File: src/rtl/bin2bcd_pipe_param.sv
// bin2bcd_pipe_param: parametrised, fully pipelined binary-to-BCD converter
// (double dabble) with valid/ready handshake on both sides and a global stall.
// Stage 0 registers sign and magnitude. It is followed by S shift stages,
// each of which processes BPS magnitude bits. The last shift stage is the
// output register.
// Optional feature: define BIN2BCD_LZB_EN for leading-zero blanking. This
// blanks leading digits to 4'hF and adds the ndig output port.
module bin2bcd_pipe_param #(
  parameter int BIN_W = 11,
  parameter int NDIG  = 4,
  parameter int BPS   = 1
) (
  input  logic             clk,
  input  logic             rst_n,
  input  logic [BIN_W-1:0] bin,
  input  logic             bin_sgn,
  input  logic             bin_vld,
  output logic             bin_rdy,
  output logic [4*NDIG:0]  bcd,
  output logic             bcd_vld,
  input  logic             bcd_rdy
`ifdef BIN2BCD_LZB_EN
  ,
  output logic [$clog2(NDIG+1)-1:0] ndig
`endif
);

  localparam int DW      = 4 * NDIG;
  localparam int S       = (BIN_W + BPS - 1) / BPS;
  localparam int LAST_NB = BIN_W - (S - 1) * BPS;

  logic             adv;
  logic [S:0]       vld_q;
  logic [S:0]       sgn_q;
  logic [BIN_W-1:0] mag_q [0:S-1];
  logic [DW-1:0]    dig_q [1:S];
  logic [DW-1:0]    dig_d [1:S];
  logic [DW-1:0]    dig_out;
  logic [BIN_W-1:0] mag_in;
  logic             sgn_in;

  // nb double-dabble iterations (nb <= BPS): add 3 to every digit >= 5,
  // then shift the magnitude MSB into digit[0].
  function automatic logic [DW-1:0] dd_iter(input logic [DW-1:0] d_in,
                                            input logic [BIN_W-1:0] m_in,
                                            input int nb);
    logic [DW-1:0]    d;
    logic [BIN_W-1:0] m;
    d = d_in;
    m = m_in;
    for (int i = 0; i < BPS; i++) begin
      if (i < nb) begin
        for (int j = 0; j < NDIG; j++) begin
          if (d[4*j +: 4] >= 4'd5) d[4*j +: 4] = d[4*j +: 4] + 4'd3;
        end
        d = {d[DW-2:0], m[BIN_W-1]};
        m = {m[BIN_W-2:0], 1'b0};
      end
    end
    return d;
  endfunction

  // Global stall: everything moves only when the output slot is free or being taken.
  assign adv     = bcd_rdy | ~bcd_vld;
  assign bin_rdy = adv;
  assign bcd_vld = vld_q[S];
  assign bcd     = {sgn_q[S], dig_q[S]};

  // Sign and magnitude of the incoming sample. The most negative value maps
  // to magnitude 2^(BIN_W-1), which still fits in BIN_W unsigned bits.
  always_comb begin
    sgn_in = bin_sgn & bin[BIN_W-1];
    mag_in = sgn_in ? -bin : bin;
  end

  // Next-state digits for every shift stage. Stage 1 starts from all-zero digits.
  always_comb begin
    dig_d[1] = dd_iter({DW{1'b0}}, mag_q[0], (S == 1) ? LAST_NB : BPS);
    for (int k = 2; k <= S; k++) begin
      dig_d[k] = dd_iter(dig_q[k-1], mag_q[k-1], (k == S) ? LAST_NB : BPS);
    end
  end

`ifdef BIN2BCD_LZB_EN
  int nd_calc;

  // Blank digits above the most significant nonzero digit. digit[0] always survives.
  always_comb begin
    nd_calc = 1;
    for (int j = 1; j < NDIG; j++) begin
      if (dig_d[S][4*j +: 4] != 4'd0) nd_calc = j + 1;
    end
    dig_out = dig_d[S];
    for (int j = 1; j < NDIG; j++) begin
      if (j >= nd_calc) dig_out[4*j +: 4] = 4'hF;
    end
  end
`else
  // Without blanking the final stage passes its digits straight through.
  always_comb dig_out = dig_d[S];
`endif

  // Pipeline registers: advance together on adv, clear asynchronously on reset.
  always_ff @(posedge clk or negedge rst_n) begin
    if (!rst_n) begin
      vld_q <= '0;
      sgn_q <= '0;
      for (int k = 0; k < S; k++) mag_q[k] <= '0;
      for (int k = 1; k <= S; k++) dig_q[k] <= '0;
`ifdef BIN2BCD_LZB_EN
      ndig <= '0;
`endif
    end else if (adv) begin
      vld_q    <= {vld_q[S-1:0], bin_vld};
      sgn_q    <= {sgn_q[S-1:0], sgn_in};
      mag_q[0] <= mag_in;
      for (int k = 1; k < S; k++) mag_q[k] <= mag_q[k-1] << BPS;
      for (int k = 1; k <= S; k++) dig_q[k] <= (k == S) ? dig_out : dig_d[k];
`ifdef BIN2BCD_LZB_EN
      ndig <= ($clog2(NDIG+1))'(nd_calc);
`endif
    end
  end

endmodule
File: config.mk
export PLATFORM = ihp-sg13g2
export DESIGN_NAME = bin2bcd_pipe_param
export DESIGN_NICKNAME = d
export VERILOG_FILES = /design/src/rtl/bin2bcd_pipe_param.sv
export SDC_FILE = /design/constraint.sdc
export NUM_CORES = 1
export LEC_CHECK = 0
export ABC_AREA = 1
export BUFFER_PORTS_ARGS = -buffer_cell sg13g2_buf_2
export CAP_MARGIN = 10
export CELL_PAD_IN_SITES_DETAIL_PLACEMENT = 0
export CELL_PAD_IN_SITES_GLOBAL_PLACEMENT = 2
export CORE_UTILIZATION = 42
export DETAILED_ROUTE_END_ITERATION = 8
export GPL_TIMING_DRIVEN = 0
export HOLD_SLACK_MARGIN = 0.08
export PLACE_DENSITY_LB_ADDON = 0.1
export SYNTH_ARGS = -nofsm -noshare
export SYNTH_HDL_FRONTEND = slang
export SYNTH_SLANG_ARGS = --single-unit
File: constraint.sdc
create_clock -name clk -period 1.3 [get_ports clk]
set_input_delay 0.26 -clock clk [delete_from_list [all_inputs] [get_ports clk]]
set_output_delay 0.26 -clock clk [all_outputs]
set_load 0.01 [all_outputs]
==> reports/results.ini, run 1 <==
[route]
via_per_inst = 6.15
wl_per_cell_um = 31.0
ant_nets = 0
vias = 5592
firstDrtPassIters = 4
drt_iter0_drc = 221
wl_um = 28200
drc = 0

[floorplanning]
rows = 46
dieArea_sq_mm = 0.0458
taps = 0
initial_utilization_pct = 43.3
ioPinCount = 35
core_sq_mm = 0.0310
die_h_um = 214
die_w_um = 214

[worst_setup_path]
crit_type = flop to output port
path_max_fanout = 4
rr_worst_depth = 6
r2r_slack_ns = 0.10
required_ns = 1.04
end_kind = output port
cp-start-kind = flop
worstPathArrival_ns = 1.04

[sta]
period_share_pct = 99.8
timing.final.hold_violations = 0
drv_fanout = 1
holdWs_ns = 0.110
min_period_ns = 1.30
setup_viol = 0
rsz0062_at_grt = yes
fin_tns_setup_ns = 0
finalMaxSlewViolations = 0
final.setup.worst_slack_ns = 0.00248
worst_slew_pin_slew_ns = 0.309
fmax_ghz = 0.771
max-slew-margin-rel_pct = 87.7
fin_skew_ns = 0.00605

[flow_run]
maxCapViolCount = 0

[synth]
synth_cells = 749
syn-mean-instance-area_sq_um = 18.0
ys_seq_area_share_pct = 62.3
yosysWarnings = 1
synthFlopType = dfrbpq_1
synth_cell_type_count = 24
synth_area_sq_mm = 0.0134
ys_ff_latch = 171

[hold_path]
hold_path_depth = 3
hp-class = input pin to flop

[global_routing]
grt_max_degree = 17
track_usage_pct = 8.47
grt_antenna_before_repair = 0
grt_pass1_vias = 5883
overflow = 0
grt_pass1_wl_um = 42900

[final_layout]
final_cells = 910
syn_to_final_growth_pct = 19.3
fillCellCount = 1754
drive_above_1_share_pct = 13.7
antennaDiodeCount = 0
final_util_pct = 51.7
fin_area_sq_mm = 0.0160
final_nets = 917

[outcome]
violations = fanout limit
outcome = finished with violations

[power_and_ir_drop]
irDropWorstVdd_mv = 15.0
p_total_mw = 21.7
leakage_nw = 1040
p_per_area_mw_per_mm2 = 1350

[place]
post-place-ws_ns = -0.416
hpwl_um = 20700
postPlaceCellArea_sq_mm = 0.0142
globalplace.congestion = 0.465
dp.cells = 844
io_buffers = 32

[clock_tree]
numClockSinks = 171
cts_made_buffers = 49
clk_latency_ns = 0.37
cts_buffer_depth = 3
clk_pin_slew_ns = 0.03
cts_root_buf = buf_8
htree_levels = 5
cts_tree = built

kinds of logic (layout without fill, tap and decap cells):
| kind of cell | count (synthesis) | count (layout) | share of synthesized area (%) |
|---|---|---|---|
| flops | 171 | 171 | 62.3 |
| buf+inv | 136 | 296 | 6.25 |
| simple gates | 213 | 213 | 12.4 |
| mux | 40 | 40 | 5.41 |
| xor+xnor | 10 | 10 | 1.08 |
| compound gates | 178 | 178 | 12.5 |
| other cells | 1 | 2 | 0.0540 |
what timing repair did:
| action | in CTS | in global routing |
|---|---|---|
| gates resized for setup | 38 | 21 |
| endpoints found under the hold margin | 2 | 0 |
| endpoints found under the setup margin | 143 | 125 |
| hold buffers | 2 | 0 |
| setup buffers | 1 | 4 |
| cloned | 0 | 0 |
final cells by class:
class | instances | area [sq um] | area share (%)
Buffer | 49 | 417 | 2.60
Clock buffer | 49 | 1500 | 9.38
Clock inverter | 11 | 59.9 | 0.373
Inverter | 85 | 464 | 2.90
Multi-Input combinational cell | 441 | 4230 | 26.4
Sequential cell | 171 | 8380 | 52.2
Tie cell | 2 | 14.5 | 0.0905
Timing Repair Buffer | 102 | 974 | 6.07
power breakdown:
group	total (mW)	internal [mW]	switching [mW]
sequential	11.4	10.6	0.845
combinational	4.84	2.08	2.75
clock	5.40	3.67	1.73
total	21.7	16.4	5.33
worst max-delay path, stage by stage, from the launching register on:
cell and delay [ns]:
dfrbpq_2 0.19, nor2b_2 0.17, inv_2 0.08, buf_8 0.09
buf_16 0.07, buf_8 0.07
per-layer routing:
metal	track usage, %	wire (um)	vias up
Metal1	-	-	2910
Metal2	20.4	15000	2601
Metal3	14.0	12700	81
Metal4	0.135	485	0
Metal5	0	0	-
worst paths after layout:
check,to,start
min in group asynchronous,dig_q[82],rst_n
worst min-delay path,mag_q[117],bin[7]
max in group asynchronous,mag_q[91],rst_n
worst max register to register,sgn_q[1],vld_q[11]
worst min register to register,vld_q[11],vld_q[10]
worst max-delay path,bin_rdy,vld_q[11]
layout by cell type (no fill, tap or decap), types with 6 or more instances in the layout:
master	netlist	final
o21ai_1	83	83
buf_1	47	79
a22oi_1	18	18
buf_2	4	53
xnor2_1	7	7
buf_16	0	17
buf_8	0	36
buf_4	0	13
nand2b_1	9	9
nand2_1	78	78
nor2_1	79	79
mux2_1	39	39
nor3_1	6	6
inv_1	85	95
dfrbpq_1	171	170
a21oi_1	68	68
a21o_1	9	9
nand3_1	30	30
state kept, by name, summed over array words and instances (netlist names):
signal and cells:
sgn_q 12, mag_q 55, dig_d 11, vld_q 12
bcd 14, dig_q 67
synth_stat cells (9+ instances only):
library cell / count / area share [%]
dfrbpq_1: 171 / 62
inv_1: 85 / 3.4
o21ai_1: 83 / 5.6
nor2_1: 79 / 4.3
nand2_1: 78 / 4.2
a21oi_1: 68 / 4.6
buf_1: 47 / 2.5
mux2_1: 39 / 5.3
nand3_1: 30 / 2.0
a22oi_1: 18 / 1.5
a21o_1: 9 / 0.85
nand2b_1: 9 / 0.61
No activity file was read; power rests on OpenSTA's default activity.
==> inputs of run 2 (changes only) <==
Settings changed: ABC_AREA 1 to not set, CORE_UTILIZATION 42 to 44.
==> run 2 against run 1 <==
The run still ends with fanout limit unresolved. Sequential power about the same. Setup slack improved by 0.044 ns. Non-clock buffer count unchanged. Via count fell by 7.2%. Fmax up 3.5%. Critical path type unchanged.
==> reports/results.ini, run 2 <==
[floorplanning]
dieArea_sq_mm = 0.0447  ; -2.4%
die_w_um = 211  ; -1.2%
die_h_um = 211  ; -1.2%
ioPinCount = 35  ; unchanged
taps = 0  ; unchanged
initial_utilization_pct = 44.8  ; +1.5 points
core_sq_mm = 0.0305  ; -1.6%
rows = 46  ; unchanged

[global_routing]
grt_antenna_before_repair = 0  ; unchanged
track_usage_pct = 8.10  ; -0.37 points
grt_max_degree = 17  ; unchanged
grt_pass1_wl_um = 40000  ; -6.6%
overflow = 0  ; unchanged
grt_pass1_vias = 5434  ; -7.6%

[worst_setup_path]
cp-start-kind = flop
startpoint = vld_q[11]
crit_type = flop to output port
crit_end = bin_rdy
required_ns = 1.04  ; about the same
r2r_slack_ns = 0.09  ; about the same
r2r_end = bcd[8]
end_kind = output port
path_max_fanout = 3  ; -1
rr_worst_depth = 8  ; +2
worstPathArrival_ns = 0.99  ; -0.05 ns
r2r_start = vld_q[11]

[route]
wl_metal2_um = 14100  ; -6.1%
route.metal4.wl_um = 240  ; -51%
wl_um = 26500  ; -6.1%
via_per_inst = 6.36  ; +3.5%
vias = 5192  ; -7.2%
drc = 0  ; unchanged
firstDrtPassIters = 4  ; unchanged
drt_iter0_drc = 175  ; -21%
metal3_length_um = 12200  ; -4.4%
ant_nets = 0  ; unchanged
wl_per_cell_um = 32.4  ; +4.7%

[place]
globalplace.congestion = 0.486  ; +4.5%
postPlaceCellArea_sq_mm = 0.0144  ; +1.3%
hpwl_um = 19200  ; -7.4%
io_buffers = 32  ; unchanged

[hold_path]
hp-class = input pin to flop
min_from = bin[9]

[sta]
finalMaxSlewViolations = 0  ; unchanged
period_share_pct = 96.4  ; -3.4 points
min_period_ns = 1.25  ; -0.0442 ns
setup_viol = 0  ; unchanged
worst_slew_pin_slew_ns = 0.264  ; -0.0449 ns
drv_fanout = 1  ; unchanged
fin_skew_ns = 0.00856  ; +0.00251 ns
max-slew-margin-rel_pct = 89.5  ; +1.8 points
timing.final.hold_violations = 0  ; unchanged
fmax_ghz = 0.798  ; +3.5%
rsz0062_at_grt = yes
fin_tns_setup_ns = 0  ; unchanged

[final_layout]
final_util_pct = 53.4  ; +1.7 points
syn_to_final_growth_pct = 19.2  ; about the same
largest_register = dig_q
fin_area_sq_mm = 0.0163  ; +1.7%
layout_common_cells = 171 x dfrbpq_1, 105 x mux2_1, 70 x o21ai_1
final_common_cell = dfrbpq_1
antennaDiodeCount = 0  ; unchanged
final_nets = 823  ; -10%
largest_reg_flops = 67  ; unchanged
drive_above_1_share_pct = 16.5  ; +2.8 points

[synth]
yosys-top-cells-count = 171 x dfrbpq_1, 105 x mux2_1, 70 x o21ai_1, 63 x nor2_1, 58 x a21oi_1
yosys.area.top_type_share_pct = 61.2  ; -1.1 points
synth_cell_type_count = 27  ; +13%
synthTopCellsByArea = dfrbpq_1 61%, mux2_1 14%, o21ai_1 4.6%, a21oi_1 3.8%, nor2_1 3.3%
synth_area_sq_mm = 0.0137  ; +1.8%
syn-mean-instance-area_sq_um = 20.7  ; +15%
yosysWarnings = 1  ; unchanged
synth_cells = 660  ; -12%
yosysTopAreaCell = dfrbpq_1
ys_seq_area_share_pct = 61.2  ; -1.1 points
ys_ff_latch = 171  ; unchanged
synthFlopType = dfrbpq_1
synth_most_common_cell = dfrbpq_1

[clock_tree]
cts_buffer_depth = 3  ; unchanged
clk_pin_slew_ns = 0.03  ; about the same
clk_latency_ns = 0.37  ; about the same
cts_tree = built
cts_made_buffers = 49  ; unchanged
htree_levels = 5  ; unchanged
numClockSinks = 171  ; unchanged
cts_root_buf = buf_8

[outcome]
outcome = finished with violations
violations = fanout limit

[power_and_ir_drop]
irDropWorstVdd_mv = 15.6  ; +4.4%
leakage_nw = 1020  ; -2.6%
p_per_area_mw_per_mm2 = 1320  ; -2.3%

[flow_run]
maxCapViolCount = 0  ; unchanged

[run 2: changes by cell type after synthesis, moves of 4 or more]
cell     before  now
buf_1        47   31
mux2_1       39  105
a22oi_1      18   11
buf_2         4   23
nor3_1        6   11
inv_1        85   14
nor2_1       79   63
xnor2_1       7   14
a21o_1        9    5
o21ai_1      83   70
nand2_1      78   39
or2_1         0    8
nand3_1      30    5
a21oi_1      68   58
[run 2: cell type report]
cell class / count / area, sq um
tie cells: 2 / 14.5
fillers: 1611 / 14200
plain buffers: 56 / 552
clock inverters: 11 / 59.9
inverters: 15 / 94.3
multi-input cells: 417 / 4760
repair buffers: 95 / 954
clock buffers: 49 / 1500
flip-flops and latches: 171 / 8380
[run 2: how the worst min path moves through the flow]
stage / to / slack, ns / cells after the start
after detailed placement: bcd[7] / 0.28 / 2
after floorplan: bcd[4] / 0.26 / 2
after global placement: bcd[7] / 0.27 / 2
after global routing: mag_q[110] / 0.10 / 2
final: dig_d[160] / 0.12 / 3
after CTS: mag_q[119] / 0.1 / 3
[run 2: report_power, final]
| part | internal [mW] | total [mW] | switching [mW] |
|---|---|---|---|
| Clock | 3.67 | 5.40 | 1.73 |
| Combinational | 2.49 | 4.65 | 2.16 |
| Sequential | 10.4 | 11.5 | 1.05 |
| Total | 16.6 | 21.5 | 4.94 |
[run 2: worst max-delay path, cell delays in order, from the launching register on]
cell and delay (ns):
dfrbpq_1 0.18, nor2b_2 0.12, buf_8 0.09, inv_8 0.03, buf_16 0.07, buf_16 0.07, buf_16 0.07
[run 2: logic make-up (layout without fill, tap and decap cells)]
| logic type | count (synthesis) | after routing | synth area share [%] |
|---|---|---|---|
| DFF | 171 | 171 | 61.2 |
| and+or+nand+nor | 147 | 147 | 8.72 |
| AOI/OAI and AO/OA | 144 | 144 | 9.82 |
| muxes | 106 | 106 | 14.1 |
| buffers and inverters | 71 | 226 | 3.99 |
| xor gates and xnor gates | 20 | 20 | 2.12 |
| other | 1 | 2 | 0.0530 |
[run 2: metrics by stage]
stage	worst slack [ns]	power, mW	hold slack [ns]	std cells
after global placement	-1.30	15.7	0.270	693
after CTS	-0.138	21.6	0.0955	816
after global routing	-0.0446	22.5	0.104	816
after floorplan	0.358	14.4	0.260	661
after detailed placement	-0.402	15.9	0.276	748
final	0.0467	21.5	0.122	816
[run 2: what timing repair did]
item | in CTS | in global routing
hold buffers | 1 | 0
resized for setup | 52 | 11
setup buffers | 7 | 2
endpoints found under the setup margin | 65 | 71
hold endpoints to repair | 1 | 0
gates cloned | 0 | 0
[run 2: metal layers]
metal	track usage (%)	up-vias	share of wire, %
Metal3	13.6	44	46
Metal5	0	-	0
Metal4	0	0	0.91
Metal1	-	2711	-
Metal2	19.4	2437	53
==> inputs of run 3 (changes only) <==
Settings changed: GPL_TIMING_DRIVEN 0 to not set.
==> run 3 against run 2 <==
The flow still finishes with violations (fanout limit). Non-clock buffer count down 29. Clock power down 0.7%. Routed wire length down 26%. Worst hold slack about the same. Cell area down 2.2%. Combinational power down 18%. Sequential power about the same. Register-to-register slack better by 0.15 ns. Via count down 7.3%. Die area unchanged. Clock skew down 0.0022 ns. Largest cell class unchanged.
==> reports/results.ini, run 3 (synthesis gave the netlist of run 2 again) <==
[route]
ant_nets = 0  ; unchanged
vias = 4811  ; -7.3%
firstDrtPassIters = 4  ; unchanged
wl_per_cell_um = 25.0  ; -23%
wl_um = 19700  ; -26%
via_per_inst = 6.11  ; -3.9%
drt_iter0_drc = 143  ; -18%
drc = 0  ; unchanged

[worst_setup_path]
end_kind = output port
r2r_end = sgn_q[9]
r2r_start = vld_q[11]
crit_type = flop to output port
path_max_fanout = 6  ; +3
worstPathArrival_ns = 0.96  ; -0.03 ns
cp-start-kind = flop
r2r_slack_ns = 0.24  ; +0.15 ns
required_ns = 1.04  ; about the same
rr_worst_depth = 6  ; -2

[clock_tree]
cts_tree = built
clk_pin_slew_ns = 0.03  ; about the same
numClockSinks = 171  ; unchanged
cts_made_buffers = 49  ; unchanged
htree_levels = 5  ; unchanged
clk_latency_ns = 0.37  ; about the same
cts_root_buf = buf_8
cts_buffer_depth = 3  ; unchanged

[sta]
setup_viol = 0  ; unchanged
finalMaxSlewViolations = 0  ; unchanged
fin_skew_ns = 0.00635  ; -0.00222 ns
fin_tns_setup_ns = 0  ; unchanged
max-slew-margin-rel_pct = 90.6  ; +1.2 points
period_share_pct = 94.0  ; -2.4 points
holdWs_ns = 0.122  ; +0.000466 ns
timing.final.hold_violations = 0  ; unchanged
worst_slew_pin_slew_ns = 0.235  ; -0.0289 ns
final.setup.worst_slack_ns = 0.0780  ; +0.0313 ns
min_period_ns = 1.22  ; -0.0313 ns
fmax_ghz = 0.818  ; +2.6%
drv_fanout = 1  ; unchanged

[place]
postPlaceCellArea_sq_mm = 0.0143  ; -0.38%
post-place-ws_ns = 0.163  ; +0.566 ns
dp.cells = 722  ; -3.5%
io_buffers = 32  ; unchanged
globalplace.congestion = 0.489  ; +0.56%
hpwl_um = 14000  ; -27%

[final_layout]
largest_reg_flops = 67  ; unchanged
largest_register = dig_q
antennaDiodeCount = 0  ; unchanged
final_nets = 794  ; -3.5%
fin_area_sq_mm = 0.0159  ; -2.2%
drive_above_1_share_pct = 15.6  ; -0.92 points
final_common_cell = dfrbpq_1
layout_common_cells = 171 x dfrbpq_1, 105 x mux2_1, 70 x o21ai_1
syn_to_final_growth_pct = 16.5
final_cells = 787  ; -3.6%

[global_routing]
grt_antenna_before_repair = 0  ; unchanged
grt_pass1_vias = 5194  ; -4.4%
overflow = 0  ; unchanged
grt_max_degree = 17  ; unchanged
grt_pass1_wl_um = 32300  ; -19%
track_usage_pct = 6.09  ; -2.0 points

[hold_path]
min_from = bin[9]
hold_end = dig_d[160]
hp-class = input pin to flop
hold_path_depth = 3  ; unchanged

[floorplanning]
taps = 0  ; unchanged
die_w_um = 211  ; unchanged
initial_utilization_pct = 44.8  ; unchanged
die_h_um = 211  ; unchanged
ioPinCount = 35  ; unchanged
dieArea_sq_mm = 0.0447  ; unchanged
rows = 46  ; unchanged
core_sq_mm = 0.0305  ; unchanged

[outcome]
violations = fanout limit
outcome = finished with violations

[power_and_ir_drop]
leakage_nw = 1030  ; +1.4%
irDropWorstVdd_mv = 12.7  ; -18%
p_per_area_mw_per_mm2 = 1310  ; -1.1%

[flow_run]
maxCapViolCount = 0  ; unchanged

-- run 3: worst max-delay path, stage by stage, from the launching register on --
cell      delay (ns)
dfrbpq_1        0.17
nor2b_2         0.11
inv_2           0.05
buf_8           0.09
buf_8           0.08
buf_2           0.08
-- run 3: worst max-delay path by stage --
stage / start / slack (ns) / end / cells after the start
CTS: vld_q[11] / 0.008 / bin_rdy / 5
floorplan: bin[0] / 0.36 / dig_d[160] / 4
global placement: bcd_rdy / 0.18 / bcd[12] / 7
detailed placement: bcd_rdy / 0.16 / bcd[8] / 7
global route: vld_q[11] / -0.0004 / bin_rdy / 5
finish: vld_q[11] / 0.08 / bin_rdy / 5
-- run 3: layer usage --
| layer | global-route usage, % | wire length (um) |
|---|---|---|
| Metal2 | 15.3 | 11000 |
| Metal3 | 9.64 | 8690 |
| Metal4 | 0 | 55 |
| Metal5 | 0 | 0 |
-- run 3: where the power goes --
| part | internal [mW] | switching, mW |
|---|---|---|
| logic | 2.23 | 1.59 |
| clock network | 3.67 | 1.68 |
| registers | 10.4 | 1.21 |
| total | 16.3 | 4.48 |
-- run 3: cell type report --
class | instances | area, sq um
fillers | 1632 | 14600
flip-flops and latches | 171 | 8380
multi-input cells | 417 | 4760
clock buffers | 49 | 1500
repair buffers | 122 | 1150
inverters | 15 | 83.5
clock inverters | 11 | 59.9
tie cells | 2 | 14.5
-- run 3: through the flow --
stage	power [mW]	utilization [%]
floorplan	14.4	-
global placement	15.4	46.9
detailed placement	15.6	46.9
CTS	21.0	52.1
global route	21.9	52.2
finish	20.8	52.2
-- run 3: repair_timing --
item                       CTS  global route
setup endpoints to repair    1             1
hold endpoints to repair     1             0
setup buffers                0             4
hold buffers                 1             0
resized for setup            1             1
